<file path="config.mk">
export PLATFORM = asap7
export DESIGN_NAME = serial_addsub
export DESIGN_NICKNAME = d
export VERILOG_FILES = /design/src/rtl/addsub_pkg.sv /design/src/rtl/fa.sv /design/src/rtl/ha.sv /design/src/rtl/serial_addsub.sv
export SDC_FILE = /design/constraint.sdc
export NUM_CORES = 1
export LEC_CHECK = 0
export BUFFER_PORTS_ARGS = -buffer_cell BUFx4_ASAP7_75t_R
export CELL_PAD_IN_SITES_DETAIL_PLACEMENT = 2
export CELL_PAD_IN_SITES_GLOBAL_PLACEMENT = 2
export CORE_MARGIN = 1.2
export CORE_UTILIZATION = 38
export CORNER = WC
export CTS_CLUSTER_SIZE = 10
export DETAILED_ROUTE_END_ITERATION = 8
export PLACE_DENSITY_LB_ADDON = 0.1
export SYNTH_ARGS = -nofsm -noshare
export SYNTH_HDL_FRONTEND = slang
export SYNTH_SLANG_ARGS = --single-unit
</file>
<file path="constraint.sdc">
# times in ps, capacitances in fF
create_clock -name clk -period 350 [get_ports clk]
set_clock_uncertainty 20 [all_clocks]
set_input_delay 70 -clock clk [delete_from_list [all_inputs] [get_ports clk]]
set_output_delay 70 -clock clk [all_outputs]
set_load 0.5 [all_outputs]
</file>
<file path="src/rtl/addsub_pkg.sv">
// Shared definitions for the bit-serial adder/subtractor.
//   state_t : controller states (IDLE, RUN, DONE)
//   clog2   : ceiling log2, used to size the bit counter
package addsub_pkg;

    typedef enum logic [1:0] {
        IDLE = 2'd0,
        RUN  = 2'd1,
        DONE = 2'd2
    } state_t;

    // Ceiling log2 of value (0 for value <= 1).
    function automatic int clog2(input int value);
        int r;
        r = 0;
        while ((32'sd1 <<< r) < value) begin
            r = r + 1;
        end
        return r;
    endfunction

endpackage

</file>
<file path="src/rtl/fa.sv">
// Full adder built from two half adders and an OR.
//   x, y : input bits
//   cin  : carry in
//   s    : sum bit
//   cout : carry out (majority of x, y, cin)
module fa (
    input  logic x,
    input  logic y,
    input  logic cin,
    output logic s,
    output logic cout
);

    logic s0_s;
    logic c0_s;
    logic c1_s;

    ha u_ha0 (.x(x),    .y(y),   .s(s0_s), .c(c0_s));
    ha u_ha1 (.x(s0_s), .y(cin), .s(s),    .c(c1_s));

    // The two half-adder carries can never both be 1, so OR forms the majority.
    assign cout = c0_s | c1_s;

endmodule

</file>
<file path="src/rtl/ha.sv">
// Half adder.
//   x, y : input bits
//   s    : sum bit (x ^ y)
//   c    : carry bit (x & y)
module ha (
    input  logic x,
    input  logic y,
    output logic s,
    output logic c
);

    assign s = x ^ y;
    assign c = x & y;

endmodule

</file>
<file path="src/rtl/serial_addsub.sv">
// Bit-serial adder/subtractor: WIDTH-bit operands processed LSB-first, one
// bit per clock, through a single full-adder cell and a carry flop.
//   clk, rst : rising-edge clock, synchronous active-high reset
//   start    : request, accepted when idle or in the done cycle
//   sub      : 1 = a - b (only when SUB_EN != 0), 0 = a + b
//   a, b     : operands, latched on acceptance
//   busy     : high while bits are being processed
//   done     : one-cycle pulse when sum/carry/overflow are updated
//   sum      : result, modulo 2^WIDTH, held until the next completion
//   carry    : carry out of MSB (for subtract, 1 = no borrow)
//   overflow : signed overflow (carry into MSB XOR carry out of MSB)
module serial_addsub
    import addsub_pkg::*;
#(
    parameter int WIDTH  = 8,
    parameter int SUB_EN = 1
) (
    input  logic             clk,
    input  logic             rst,
    input  logic             start,
    input  logic             sub,
    input  logic [WIDTH-1:0] a,
    input  logic [WIDTH-1:0] b,
    output logic             busy,
    output logic             done,
    output logic [WIDTH-1:0] sum,
    output logic             carry,
    output logic             overflow
);

    localparam int CW = (clog2(WIDTH) < 1) ? 1 : clog2(WIDTH);
    localparam logic [CW-1:0] LAST_BIT = CW'(WIDTH - 1);

    state_t           state_r;
    logic [WIDTH-1:0] a_sh_r;
    logic [WIDTH-1:0] b_sh_r;
    logic [WIDTH-1:0] res_r;
    logic             c_r;
    logic [CW-1:0]    cnt_r;
    logic             busy_r;
    logic             done_r;
    logic [WIDTH-1:0] sum_r;
    logic             carry_r;
    logic             ovf_r;

    logic             sub_eff_s;
    logic             bit_s;
    logic             cout_s;

    // Subtraction is a + ~b + 1: b is inverted at load and the +1 enters
    // through the initial carry.
    assign sub_eff_s = (SUB_EN != 0) ? sub : 1'b0;

    fa u_fa (
        .x   (a_sh_r[0]),
        .y   (b_sh_r[0]),
        .cin (c_r),
        .s   (bit_s),
        .cout(cout_s)
    );

    // Controller, operand/result shift registers and registered outputs.
    always_ff @(posedge clk) begin
        if (rst) begin
            state_r <= IDLE;
            a_sh_r  <= {WIDTH{1'b0}};
            b_sh_r  <= {WIDTH{1'b0}};
            res_r   <= {WIDTH{1'b0}};
            c_r     <= 1'b0;
            cnt_r   <= {CW{1'b0}};
            busy_r  <= 1'b0;
            done_r  <= 1'b0;
            sum_r   <= {WIDTH{1'b0}};
            carry_r <= 1'b0;
            ovf_r   <= 1'b0;
        end else begin
            case (state_r)
                IDLE, DONE: begin
                    done_r <= 1'b0;
                    if (start) begin
                        a_sh_r  <= a;
                        b_sh_r  <= b ^ {WIDTH{sub_eff_s}};
                        c_r     <= sub_eff_s;
                        cnt_r   <= {CW{1'b0}};
                        busy_r  <= 1'b1;
                        state_r <= RUN;
                    end else begin
                        busy_r  <= 1'b0;
                        state_r <= IDLE;
                    end
                end
                RUN: begin
                    a_sh_r <= {1'b0, a_sh_r[WIDTH-1:1]};
                    b_sh_r <= {1'b0, b_sh_r[WIDTH-1:1]};
                    res_r  <= {bit_s, res_r[WIDTH-1:1]};
                    c_r    <= cout_s;
                    cnt_r  <= cnt_r + CW'(1);
                    if (cnt_r == LAST_BIT) begin
                        // MSB cycle: c_r is the carry into the MSB, cout_s the
                        // carry out, so overflow is formed directly here.
                        sum_r   <= {bit_s, res_r[WIDTH-1:1]};
                        carry_r <= cout_s;
                        ovf_r   <= c_r ^ cout_s;
                        busy_r  <= 1'b0;
                        done_r  <= 1'b1;
                        state_r <= DONE;
                    end else begin
                        busy_r  <= 1'b1;
                        done_r  <= 1'b0;
                        state_r <= RUN;
                    end
                end
                default: begin
                    busy_r  <= 1'b0;
                    done_r  <= 1'b0;
                    state_r <= IDLE;
                end
            endcase
        end
    end

    assign busy     = busy_r;
    assign done     = done_r;
    assign sum      = sum_r;
    assign carry    = carry_r;
    assign overflow = ovf_r;

endmodule

</file>
======== After elaboration in Yosys (flattened, before gate mapping) ========
Cells that the tools add are included.
storage, ports and cells
  register bits ........................... 42
  output and inout bits ................... 12
  logic and storage cells ................. 45
  bits of input ports ..................... 20
cells by class
  $add $sub $neg .......................... 1
  bitwise logic cells ..................... 8
  multiplexer cells ....................... 15
  reduce and logical (&&, ||, !) cells .... 6
  equality and inequality tests ........... 4
operator list
  cell                   count
  $pmux W8 S2            2
  $mux W8                2
  $xor A8 B8 Y8          1
  $pmux W3 S2            1
  $mux W1                5
  $pmux W1 S2            2
  $pmux W2 S2            1
  $reduce_and A2 Y1      2
  $reduce_or A2 Y1       2
  $add A3 B1 Y3 const B  1
  $eq A3 B3 Y1 const B   1
  $mux W3                1
  $xor A1 B1 Y1          3
  $and A1 B1 Y1          2
  $eq A2 B1 Y1 const B   1
  $eq A2 B2 Y1 const B   1
  $logic_not A2 Y1       1
  $mux W2                1
  $ne A2 B2 Y1 const B   1
  $reduce_bool A2 Y1     1
  $not A1 Y1             1
  $or A1 B1 Y1           1

======== Logic depth before layout (Yosys ltp) ========
Gate-level depths: netlist of the first run.
  word-level depth ........................ 4
  mapped depth ............................ 6
  depth with buffers taken out ............ 5

======== Cells and area by module ========
A second synthesis of the first run with hierarchy kept.
second synthesis, totals
  cell total of the unflattened synthesis .. 220
  area total of the unflattened synthesis .. 29.612 µm²
by module, submodules not included
  module         instances  cells each  area an instance (µm²)  seq. area each (µm²)
  serial_addsub  1          215         28.912                  11.664
  ha             2          2           0.262                   0.000
  fa             1          1           0.175                   0.000

======== Worst setup path before layout of the first run ========
OpenSTA, ideal clock, no wires.
  path type ............................... register to register
  from .................................... reg state_r[0]
  to ...................................... reg carry_r (netlist: carry)
  library setup time ...................... 27.6 ps
  setup slack ............................. 14.0 ps
  arrival ................................. 288.4 ps
  buffers on the path ..................... 2
  data required time ...................... 302.4 ps
  clock period less this slack ............ 336.0 ps
  cell stages (with the launch flop) ...... 6
  path through ............................ DFFHQNx1 -> INVx1 -> BUFx3 -> AND3x1 -> AO32x1 -> BUFx2
on the way
  word-level cells in the longest chain between the ends .. 2
RTL lines
  item                         line                  source
  from (decl)                  serial_addsub.sv:34   state_t state_r;
  from (signal assigned)       serial_addsub.sv:65   state_r <= IDLE;
  from (signal assigned)       serial_addsub.sv:86   state_r <= RUN;
  from (signal assigned)       serial_addsub.sv:89   state_r <= IDLE;
  $eq A2 B1 Y1                 serial_addsub.sv:77   case (state_r)
  $reduce_and A2 Y1 (no line)  -
  to (signal assigned)         serial_addsub.sv:102  carry_r <= cout_s;
  to (decl)                    serial_addsub.sv:43   logic carry_r;
No other way between the ends.
A chain may end at the register's enable or synchronous reset.

==> results of run 1 <==
final cells by class:
class,instances,area share
multi-input cells,108,0.404
flip-flops and latches,40,0.340
repair buffers,46,0.137
well taps,62,0.0528
inverters,35,0.0447
clock buffers,7,0.0187
clock inverters,1,0.00213
stage by stage:
step | worst slack (ps) | utilization
global route | -5.55 | 0.477
floorplan | 14.0 | -
finish | 7.45 | 0.477
CTS | -0.552 | 0.478
detailed placement | 3.72 | 0.460
global placement | 12.8 | 0.460
state kept, by name (all words and copies together) (netlist names):
| signal | count |
|---|---|
| res_r | 7 |
| done | 1 |
| carry | 1 |
| overflow | 1 |
| c_r | 1 |
| sum | 8 |
| b_sh_r | 8 |
| a_sh_r | 8 |
| state_r | 2 |
| cnt_r | 3 |
Yosys cell counts:
master                number
DFFHQNx1_ASAP7_75t_R      40
INVx1_ASAP7_75t_R         35
OA211x2_ASAP7_75t_R       19
OA21x2_ASAP7_75t_R        17
BUFx2_ASAP7_75t_R         16
AO32x1_ASAP7_75t_R        15
AND3x1_ASAP7_75t_R        11
AOI211x1_ASAP7_75t_R       9
XOR2x2_ASAP7_75t_R         8
AOI221x1_ASAP7_75t_R       7
AND4x1_ASAP7_75t_R         5
BUFx3_ASAP7_75t_R          4
NOR2x1_ASAP7_75t_R         4
AND2x2_ASAP7_75t_R         2
OA31x2_ASAP7_75t_R         2
AO31x2_ASAP7_75t_R         1
AOI21x1_ASAP7_75t_R        1
BUFx6f_ASAP7_75t_R         1
FAx1_ASAP7_75t_R           1
NAND2x1_ASAP7_75t_R        1
NAND2x2_ASAP7_75t_R        1
NOR3x1_ASAP7_75t_R         1
OR3x1_ASAP7_75t_R          1
OR5x1_ASAP7_75t_R          1
XNOR2x2_ASAP7_75t_R        1
layer usage:
| layer | up-vias | routed length (um) | track usage |
|---|---|---|---|
| M1 | 789 | - | - |
| M2 | 1135 | 237 | 0.130 |
| M3 | 71 | 325 | 0.135 |
| M4 | 18 | 34 | 0.0235 |
| M5 | 0 | 20 | 0.0190 |
| M6 | 0 | 0 | 0 |
| M7 | - | 0 | 0 |
cells in the final DEF, fill, tap and decap left out, drive strengths merged:
cell    instances
OR5             1
AO32           15
AND2            2
AND3           11
FA              1
OA21           17
BUF            53
AOI221          7
AOI211          9
INV            36
XNOR2           1
OA211          19
AOI21           1
OR3             1
AO31            1
OA31            2
DFFHQN         40
NOR3            1
AND4            5
NAND2           2
XOR2            8
NOR2            4
power by group:
part           total (mW)  switching (mW)  leakage [nW]  internal (mW)
Sequential          0.116         0.00265           106          0.113
Clock              0.0602          0.0362          11.0         0.0240
Combinational      0.0405          0.0181           314         0.0221
logic make-up (layout without fill, tap and decap cells):
family / Yosys count / in the layout / share of synthesized area
AND/OR/NAND/NOR: 27 / 27 / 0.0908
XOR/XNOR: 9 / 9 / 0.0505
flip-flops: 40 / 40 / 0.408
adder cells (fa/ha/maj): 1 / 1 / 0.00714
AO/OA/AOI/OAI: 71 / 71 / 0.332
buffers and inverters: 56 / 89 / 0.112
worst paths after layout:
| kind | startpoint | depth (start not counted) | end |
|---|---|---|---|
| setup / recovery | state_r[0] | 2 | busy |
| hold / removal | a[7] | 3 | a_sh_r[7] |
| setup reg to reg | c_r | 5 | overflow |
| hold reg to reg | res_r[4] | 1 | res_r[4] |
what timing repair did:
item,in CTS,in global routing
gates resized for setup,9,2
endpoints found under the hold margin,0,0
pin swaps,0,1
setup endpoints to repair,10,7
setup buffers,3,0
worst max-delay path, stage by stage, from the launching register on:
cell and delay, ps:
DFFHQNx1_ASAP7_75t_R 94, INVx1_ASAP7_75t_R 41, BUFx4f_ASAP7_75t_R 36
==> reports/qor.txt, run 1 <==
POWER
---------------------------------------------------------------------------------------
Pwr Density .............................................................. 6330 nW/um^2
Total Power Consumption ..................................................     0.217 mW
Max VDD drop .............................................................      2100 uV
Lkg Pwr ..................................................................       431 nW

CLOCK TREE
---------------------------------------------------------------------------------------
Clock sink count .........................................................           40
Number of CTS-inserted buffers ...........................................            5
H-tree Lvls ..............................................................            2
Clock tree from TritonCTS ................................................         done
Clock Latency Late Sink ..................................................        81 ps
Register clock-pin slew on the reported worst setup and hold paths .......        60 ps
Number of buffers between clock root and the deepest sink ................            2
Hold_buf cts .............................................................            0
CTS Root Cell ............................................................ BUFx2_ASAP7_75t_R

FINISH
---------------------------------------------------------------------------------------
Area of all sequential standard cells ....................................   11.7 sq um
Multi-input logic area ...................................................   13.9 sq um
Total of fill cells in the finished design ...............................          460
Diode count ..............................................................            0
Total Nets Final .........................................................          257
Non-filler instance count after layout ...................................          299
Share of final-layout standard cells stronger than drive strength 1 ......        0.447
Area overhead of the layout relative to synthesis ........................        19.8%
Final instance area ......................................................   34.3 sq um

FLOORPLAN
---------------------------------------------------------------------------------------
Die Y ....................................................................      11.1 um
Width of the die .........................................................      11.1 um
Ports placed on the boundary .............................................           32
Area of the die ..........................................................    123 sq um
Core Rows ................................................................           31
Effective utilization at floorplan .......................................        0.398
Core area ................................................................   71.9 sq um

STA
---------------------------------------------------------------------------------------
Worst slew slack as a fraction of its limit ..............................        0.632
# setup viols final ......................................................            0
Total Negative Setup Slacks ..............................................         0 ps
Fmax .....................................................................     2.92 GHz
RSZ-0062 raised after global routing .....................................          yes
Final hold violation count ...............................................            0
Min cycle time layout ....................................................       343 ps
Final Hold Slack .........................................................      29.6 ps
Final number of max-transition violations ................................            0
Period utilisation layout ................................................        0.979
Slew @ Worst Pin .........................................................       118 ps

ROUTE
---------------------------------------------------------------------------------------
Number of violations reported at the end of detailed-routing iteration 0 .           44
Number of routed nets with antenna violations ............................            0
Vias .....................................................................         2013
DR WL/cell ...............................................................      2.07 um
Routed vias/inst .........................................................         6.73
Total detailed-routing wirelength ........................................       618 um
Residual DRC .............................................................            0
Detailed-router iteration count before antenna repair ....................            3

LOGIC SYNTHESIS
---------------------------------------------------------------------------------------
Library cell with the largest summed area after synthesis ................ DFFHQNx1_ASAP7_75t_R
Gate count of the mapped netlist .........................................          204
Synth cell types .........................................................           25
Post-Synthesis Cell Area .................................................   28.6 sq um
Average size of a mapped cell ............................................  0.140 sq um
Post-synth top area share ................................................        0.408
Fraction of the yosys area taken by sequential cells .....................        0.408
Yosys warning total ......................................................            1
Flops & latches, synth ...................................................           40
Area contributors post-synth ............................................. DFFHQNx1_ASAP7_75t_R (41%), OA211x2_ASAP7_75t_R (7.8%), AO32x1_ASAP7_75t_R (6.1%)
Nets in the synthesized netlist ..........................................          225

WORST SETUP PATH
---------------------------------------------------------------------------------------
Worst path required time .................................................       260 ps
R2R setup slack ..........................................................        12 ps
Critical Path Sink Type ..................................................  output port
Worst setup SP type ......................................................    flip-flop
Critical path class ......................................................   reg -> out
Arrival time at the worst endpoint .......................................       253 ps
Maximum fanout encountered on the critical timing path ...................            3

GRT
---------------------------------------------------------------------------------------
Maximum number of pins on one net before global-route repair .............           30
Via count of the first global-routing pass ...............................         2052
Total GRT Usage ..........................................................       0.0635
Wire length of the first global-routing pass .............................      1000 um
Overflow left after global routing .......................................            0

JOB
---------------------------------------------------------------------------------------
Maxcap violations ........................................................            0

PLACEMENT
---------------------------------------------------------------------------------------
Post-Place Cell Area .....................................................   33.1 sq um
Number of cells in the design after placement ............................          289
I/O Buffers ..............................................................           31
Placer congestion estimate ...............................................        0.511
Half-perimeter wire length after placement ...............................       429 um

OUTCOME
---------------------------------------------------------------------------------------
Result of the run ........................................................    completed

MIN PATH
---------------------------------------------------------------------------------------
Hold WC Path Type ........................................................    in -> reg

No activity file was read; power rests on OpenSTA's default activity.
==> inputs of run 2 (changes only) <==
==> constraint.sdc (replaced) <==
# times in ps, capacitances in fF
create_clock -name clk -period 350 [get_ports clk]
set_clock_uncertainty 20 [all_clocks]
set_input_delay 35 -clock clk [delete_from_list [all_inputs] [get_ports clk]]
set_output_delay 35 -clock clk [all_outputs]
set_load 0.5 [all_outputs]
==> reports/qor.txt, run 2 (synthesis gave the netlist of run 1 again) <==
OUTCOME
---------------------------------------------------------------------------------------
Result of the run ........................................................    completed

GRT
---------------------------------------------------------------------------------------
Wire length of the first global-routing pass .............................      1020 um   +1.8%
M3 capacity usage during global routing ..................................        0.138   +0.00300
Total GRT Usage ..........................................................       0.0646   +0.00107
M4 Usage GRT .............................................................       0.0252   +0.00163
M2 routing resource usage after global routing ...........................        0.132   +0.00187
Maximum number of pins on one net before global-route repair .............           30   unchanged
Via count of the first global-routing pass ...............................         2121   +3.4%
Busiest metal layer after global routing .................................           M3
Overflow left after global routing .......................................            0   unchanged

ROUTE
---------------------------------------------------------------------------------------
Vias .....................................................................         2116   +5.1%
Residual DRC .............................................................            0   unchanged
Total detailed-routing wirelength ........................................       652 um   +5.5%
Number of routed nets with antenna violations ............................            0   unchanged
M4 wire len ..............................................................        44 um   +29%
Routed vias/inst .........................................................         6.74   about the same
Detailed-router iteration count before antenna repair ....................            2   -1
Detailed-routed wire length on M3 ........................................       336 um   +3.4%
Number of violations reported at the end of detailed-routing iteration 0 .           59   +34%
Routed length on M2 ......................................................       253 um   +6.8%
DR WL/cell ...............................................................      2.08 um   +0.46%

WORST SETUP PATH
---------------------------------------------------------------------------------------
Arrival time at the worst endpoint .......................................       371 ps   +119 ps
Worst setup SP type ......................................................    flip-flop
Crit path buf inv count ..................................................            1   -1
Maximum fanout encountered on the critical timing path ...................            2   -1
Dominant delay contributor by cell family on the critical path ...........   flip-flops
Critical path class ......................................................   reg -> reg
Cell Chain, Critical Path ................................................ INVx1 -> FAx1 -> XNOR2x2 -> AND4x1 -> AOI211x1
Crit-path slowest cell ................................................... DFFHQNx1_ASAP7_75t_R
Maximum single-stage delay on the critical path ..........................        91 ps   -3 ps
Critical Path Sink Type ..................................................    flip-flop
Worst path required time .................................................       388 ps   +128 ps

FINISH
---------------------------------------------------------------------------------------
Commonest cells after routing, fill and taps aside ....................... DFFHQNx1_ASAP7_75t_R (40), INVx1_ASAP7_75t_R (34), BUFx4_ASAP7_75t_R (31), BUFx2_ASAP7_75t_R (29), OA211x2_ASAP7_75t_R (19)
Share of final-layout standard cells stronger than drive strength 1 ......        0.480   +0.0329
Final design utilization .................................................        0.488   +0.0108
Total of fill cells in the finished design ...............................          476   +3.5%
Total Nets Final .........................................................          272   +5.8%
Area overhead of the layout relative to synthesis ........................        22.5%
Final instance area ......................................................   35.0 sq um   +2.3%
Most common cell after layout, fill and taps aside ....................... DFFHQNx1_ASAP7_75t_R
Area of all sequential standard cells ....................................   11.7 sq um   unchanged
Non-filler instance count after layout ...................................          314   +5.0%
Multi-input logic area ...................................................   13.7 sq um   -0.84%
Diode count ..............................................................            0   unchanged

FLOORPLAN
---------------------------------------------------------------------------------------
Width of the die .........................................................      11.1 um   unchanged
Die Y ....................................................................      11.1 um   unchanged
Area of the die ..........................................................    123 sq um   unchanged
Ports placed on the boundary .............................................           32   unchanged
Core area ................................................................   71.9 sq um   unchanged
Effective utilization at floorplan .......................................        0.398   unchanged
Core Rows ................................................................           31   unchanged

PLACEMENT
---------------------------------------------------------------------------------------
Post-Place Cell Area .....................................................   33.1 sq um   about the same
I/O Buffers ..............................................................           31   unchanged
Half-perimeter wire length after placement ...............................       434 um   +1.0%
Number of cells in the design after placement ............................          290   +0.35%
Place WS .................................................................      13.6 ps   +9.84 ps
Placer congestion estimate ...............................................        0.527   +3.3%

STA
---------------------------------------------------------------------------------------
Final number of max-transition violations ................................            0   unchanged
Worst slew slack as a fraction of its limit ..............................        0.493   -0.138
RSZ-0062 raised after global routing .....................................           no
Slew @ Worst Pin .........................................................       162 ps   +44.3 ps
Final hold violation count ...............................................            0   unchanged
Period utilisation layout ................................................        0.952   -0.0265
Fmax .....................................................................     3.00 GHz   +2.8%
Final Hold Slack .........................................................      15.1 ps   -14.5 ps
Min cycle time layout ....................................................       333 ps   -9.26 ps
Total Negative Setup Slacks ..............................................         0 ps   unchanged
# setup viols final ......................................................            0   unchanged
Setup ws final ...........................................................      16.7 ps   +9.26 ps

MIN PATH
---------------------------------------------------------------------------------------
Hold WC Path Type ........................................................    in -> reg

POWER
---------------------------------------------------------------------------------------
Lkg Pwr ..................................................................       443 nW   +2.9%
Total Power Consumption ..................................................     0.218 mW   +0.48%
Pwr Density .............................................................. 6220 nW/um^2   -1.7%
Max VDD drop .............................................................      1500 uV   -29%

JOB
---------------------------------------------------------------------------------------
Maxcap violations ........................................................            0   unchanged

CLOCK TREE
---------------------------------------------------------------------------------------
CTS Root Cell ............................................................ BUFx2_ASAP7_75t_R
Register clock-pin slew on the reported worst setup and hold paths .......        59 ps   about the same
Clock sink count .........................................................           40   unchanged
Clock tree from TritonCTS ................................................         done
H-tree Lvls ..............................................................            2   unchanged
Clock Latency Late Sink ..................................................        82 ps   about the same
Number of CTS-inserted buffers ...........................................            5   unchanged
Number of buffers between clock root and the deepest sink ................            2   unchanged

==> run 2: changes by cell type in the layout (fill, tap and decap cells not counted) <==
cell,previous run,this run
BUFx2_ASAP7_75t_R,10,29
BUFx4f_ASAP7_75t_R,2,0
BUFx6f_ASAP7_75t_R,4,2
AND2x2_ASAP7_75t_R,1,2
AND2x4_ASAP7_75t_R,1,0
BUFx3_ASAP7_75t_R,6,5
BUFx4_ASAP7_75t_R,30,31
INVx1_ASAP7_75t_R,35,34
INVx2_ASAP7_75t_R,0,1
NAND2x1_ASAP7_75t_R,0,1
NAND2x2_ASAP7_75t_R,2,1
==> run 2: area by class of cell <==
cell class              count  area share
clock inverters             1     0.00208
well taps                  62      0.0516
clock buffers               7      0.0183
multi-input cells         108       0.392
flip-flops and latches     40       0.333
repair buffers             61       0.159
inverters                  35      0.0441
==> run 2: path summary, 6_finish.rpt <==
kind / from / end / slack, ps / cells after the start
worst max register to register: c_r / overflow / 17 / 5
worst min register to register: res_r[6] / res_r[6] / 65 / 1
worst max-delay path: c_r / overflow / 17 / 5
worst min-delay path: sub / c_r / 15 / 3
==> run 2: worst reg2reg max path, stage by stage (launching register included) <==
cell and delay (ps):
DFFHQNx1_ASAP7_75t_R 91, INVx1_ASAP7_75t_R 27, FAx1_ASAP7_75t_R 54, XNOR2x2_ASAP7_75t_R 67, AND4x1_ASAP7_75t_R 28, AOI211x1_ASAP7_75t_R 22
==> run 2: layer usage <==
layer | vias to the layer above | part of all wire
M1 | 819 | -
M3 | 93 | 0.52
M5 | 0 | 0.028
M7 | - | 0
M6 | 0 | 0
M4 | 21 | 0.067
M2 | 1183 | 0.39
==> run 2: power by group <==
part	internal, mW	switching, mW	leakage (nW)	total [mW]
Clock	0.0240	0.0361	11.0	0.0601
Combinational	0.0228	0.0185	326	0.0416
Sequential	0.113	0.00275	106	0.116
Total	0.160	0.0573	443	0.218
==> run 2: timing repair <==
action                                 CTS  global route
endpoints found under the hold margin    5             4
hold buffers                             6             4
pin swaps                                2             0
setup endpoints to repair                1             5
setup buffers                            1             5
cloned                                   1             0
gates resized for setup                  2             1
==> inputs of run 3 (changes only) <==
--- a/config.mk
+++ b/config.mk
@@ -5,6 +5,7 @@
 export SDC_FILE = /design/constraint.sdc
 export NUM_CORES = 1
 export LEC_CHECK = 0
+export ABC_AREA = 1
 export BUFFER_PORTS_ARGS = -buffer_cell BUFx4_ASAP7_75t_R
 export CELL_PAD_IN_SITES_DETAIL_PLACEMENT = 2
 export CELL_PAD_IN_SITES_GLOBAL_PLACEMENT = 2
@@ -14,6 +15,7 @@
 export CTS_CLUSTER_SIZE = 10
 export DETAILED_ROUTE_END_ITERATION = 8
 export PLACE_DENSITY_LB_ADDON = 0.1
+export RECOVER_POWER = 50
 export SYNTH_ARGS = -nofsm -noshare
 export SYNTH_HDL_FRONTEND = slang
 export SYNTH_SLANG_ARGS = --single-unit
==> reports/qor.txt, run 3 <==
PLACEMENT
---------------------------------------------------------------------------------------
Number of cells in the design after placement ............................          328   +13%
Half-perimeter wire length after placement ...............................       389 um   -10%
I/O Buffers ..............................................................           31   unchanged
Post-Place Cell Area .....................................................   35.9 sq um   +8.5%
Place WS .................................................................      8.25 ps   -5.31 ps
Placer congestion estimate ...............................................        0.501   -5.1%

CLOCK TREE
---------------------------------------------------------------------------------------
H-tree Lvls ..............................................................            2   unchanged
Clock Latency Late Sink ..................................................        81 ps   about the same
Number of CTS-inserted buffers ...........................................            5   unchanged
CTS Root Cell ............................................................ BUFx2_ASAP7_75t_R
Number of buffers between clock root and the deepest sink ................            2   unchanged
Clock tree from TritonCTS ................................................         done
Register clock-pin slew on the reported worst setup and hold paths .......        62 ps   +2 ps
Clock sink count .........................................................           40   unchanged

FINISH
---------------------------------------------------------------------------------------
Area overhead of the layout relative to synthesis ........................        26.0%
Most common cell after layout, fill and taps aside ....................... AOI21x1_ASAP7_75t_R
Non-filler instance count after layout ...................................          364   +16%
Commonest cells after routing, fill and taps aside ....................... AOI21x1_ASAP7_75t_R (43), INVx1_ASAP7_75t_R (41), DFFHQNx1_ASAP7_75t_R (40), BUFx2_ASAP7_75t_R (40), BUFx4_ASAP7_75t_R (31)
Diode count ..............................................................            0   unchanged
Final instance area ......................................................   39.0 sq um   +11%
Final design utilization .................................................        0.504   +0.0166
Total Nets Final .........................................................          320   +18%
Total of fill cells in the finished design ...............................          549   +15%
Share of final-layout standard cells stronger than drive strength 1 ......        0.327   -0.153

WORST SETUP PATH
---------------------------------------------------------------------------------------
Critical path class ......................................................   reg -> reg
Maximum single-stage delay on the critical path ..........................        95 ps   +4 ps
Crit-path slowest cell ................................................... DFFHQNx1_ASAP7_75t_R
Cell Chain, Critical Path ................................................ INVx1 -> FAx1 -> INVx1 -> NAND3x1 -> AOI21x1
Maximum fanout encountered on the critical timing path ...................            2   unchanged
Cell seen most often among critical-path stages .......................... INVx1_ASAP7_75t_R
Critical Path Sink Type ..................................................    flip-flop
Arrival time at the worst endpoint .......................................       375 ps   +4 ps
Worst setup SP type ......................................................    flip-flop
Worst path required time .................................................       388 ps   about the same

LOGIC SYNTHESIS
---------------------------------------------------------------------------------------
Synth cell types .........................................................           22   -12%
Most common cell in the netlist .......................................... AOI21x1_ASAP7_75t_R
Top FF cell, synth ....................................................... DFFHQNx1_ASAP7_75t_R
Post-Synthesis Cell Area .................................................   31.0 sq um   +8.4%
Post-synth top area share ................................................        0.376   -0.0317
Commonest cells in the netlist ........................................... AOI21x1_ASAP7_75t_R (43), INVx1_ASAP7_75t_R (41), DFFHQNx1_ASAP7_75t_R (40)
Fraction of registers with async set or reset after synthesis ............            0   unchanged
Nets in the synthesized netlist ..........................................          254   +13%
Gate count of the mapped netlist .........................................          233   +14%
Library cell with the largest summed area after synthesis ................ DFFHQNx1_ASAP7_75t_R
Average size of a mapped cell ............................................  0.133 sq um   -5.1%
Area contributors post-synth ............................................. DFFHQNx1_ASAP7_75t_R (38%), AOI21x1_ASAP7_75t_R (16%), NAND2x1_ASAP7_75t_R (6.8%)
Flops & latches, synth ...................................................           40   unchanged
Fraction of the yosys area taken by sequential cells .....................        0.376   -0.0317
Yosys warning total ......................................................            1   unchanged

ROUTE
---------------------------------------------------------------------------------------
Number of violations reported at the end of detailed-routing iteration 0 .           23   -61%
Number of routed nets with antenna violations ............................            0   unchanged
Total detailed-routing wirelength ........................................       561 um   -14%
DR WL/cell ...............................................................      1.54 um   -26%
Residual DRC .............................................................            0   unchanged
Vias .....................................................................         2041   -3.5%
Routed vias/inst .........................................................         5.61   -17%
Detailed-router iteration count before antenna repair ....................            2   unchanged

GRT
---------------------------------------------------------------------------------------
Total GRT Usage ..........................................................       0.0560   -0.00855
Maximum number of pins on one net before global-route repair .............           30   unchanged
Via count of the first global-routing pass ...............................         2193   +3.4%
Overflow left after global routing .......................................            0   unchanged
Wire length of the first global-routing pass .............................       988 um   -3.2%

STA
---------------------------------------------------------------------------------------
Final Hold Slack .........................................................      12.4 ps   -2.69 ps
RSZ-0062 raised after global routing .....................................           no
# setup viols final ......................................................            0   unchanged
Period utilisation layout ................................................        0.963   +0.0106
Final number of max-transition violations ................................            0   unchanged
Min cycle time layout ....................................................       337 ps   +3.72 ps
Setup ws final ...........................................................      13.0 ps   -3.72 ps
Slew @ Worst Pin .........................................................       124 ps   -38.3 ps
Worst slew slack as a fraction of its limit ..............................        0.613   +0.120
Total Negative Setup Slacks ..............................................         0 ps   unchanged
Final hold violation count ...............................................            0   unchanged
Fmax .....................................................................     2.97 GHz   -1.1%

POWER
---------------------------------------------------------------------------------------
Fraction of power spent switching nets ...................................        0.272   +0.00958
Share of power burned in the clock network ...............................        0.324   +0.048
Pwr Density .............................................................. 6370 nW/um^2   +2.4%
Combinational cell fraction of total power ...............................        0.203   +0.012
Share of total power in sequential cells .................................        0.472   -0.062
Lkg Pwr ..................................................................       457 nW   +3.1%
Internal power contribution ..............................................     0.181 mW   +13%
Total Power Consumption ..................................................     0.249 mW   +14%
Max VDD drop .............................................................      1910 uV   +27%
Net Switching ............................................................    0.0678 mW   +18%

MIN PATH
---------------------------------------------------------------------------------------
Hold WC Path Type ........................................................    in -> reg

FLOORPLAN
---------------------------------------------------------------------------------------
Ports placed on the boundary .............................................           32   unchanged
Area of the die ..........................................................    131 sq um   +6.6%
Core area ................................................................   77.4 sq um   +7.8%
Effective utilization at floorplan .......................................        0.400   +0.00238
Die Y ....................................................................      11.4 um   +3.2%
Width of the die .........................................................      11.4 um   +3.2%
Core Rows ................................................................           32   +3.2%

JOB
---------------------------------------------------------------------------------------
Maxcap violations ........................................................            0   unchanged

OUTCOME
---------------------------------------------------------------------------------------
Result of the run ........................................................    completed

-- run 3: area by class of cell --
class | count | area, sq um | area share
multi-input cells | 135 | 16.0 | 0.410
flip-flops and latches | 40 | 11.7 | 0.299
repair buffers | 74 | 6.47 | 0.166
inverters | 43 | 1.94 | 0.0497
well taps | 64 | 1.87 | 0.0478
clock buffers | 7 | 1.01 | 0.0258
clock inverters | 1 | 0.0729 | 0.00187
-- run 3: path summary, 6_finish.rpt --
check                 from  endpoint  slack [ps]  depth (start not counted)
hold / removal         rst    sum[3]          12                          3
setup / recovery       c_r    sum[7]          13                          5
hold reg to reg   res_r[6]  res_r[5]          55                          1
setup reg to reg       c_r    sum[7]          13                          5
-- run 3: routing by layer --
| layer | routed length [um] | global-route usage | part of all wire |
|---|---|---|---|
| M2 | 225 | 0.115 | 0.40 |
| M3 | 284 | 0.115 | 0.51 |
| M4 | 31 | 0.0227 | 0.055 |
| M5 | 20 | 0.0201 | 0.036 |
| M6 | 0 | 0 | 0 |
| M7 | 0 | 0 | 0 |
-- run 3: logic make-up after synthesis --
group,Yosys count,share of synthesized area
flip-flops,40,0.376
buffers and inverters,58,0.107
AO/OA/AOI/OAI,72,0.268
XOR/XNOR,9,0.0466
adder cells (fa/ha/maj),1,0.00659
AND/OR/NAND/NOR,53,0.196
-- run 3: power by group through the flow --
| stage | Sequential (mW) | Clock (mW) | Combinational, mW |
|---|---|---|---|
| floorplan | 0.122 | 0 | 0.0376 |
| global placement | 0.122 | 0 | 0.0458 |
| detailed placement | 0.122 | 0 | 0.0461 |
| CTS | 0.118 | 0.0823 | 0.0507 |
| global route | 0.118 | 0.0855 | 0.0539 |
| finish | 0.118 | 0.0807 | 0.0506 |
-- run 3: what timing repair did --
item / in CTS / in global routing
hold buffers: 26 / 0
hold endpoints to repair: 28 / 0
setup endpoints to repair: 1 / 9
gates cloned: 0 / 0
setup buffers: 1 / 1
gates resized for setup: 0 / 2
pin swaps: 1 / 0
-- run 3: worst max-delay path: cells and delay by family, from the launching register on --
kind,cells,cell delay [ps]
DFF,1,95
adders and majority gates,1,89
buffers and inverters,2,69
and+or+nand+nor,1,22
AOI/OAI and AO/OA,1,20
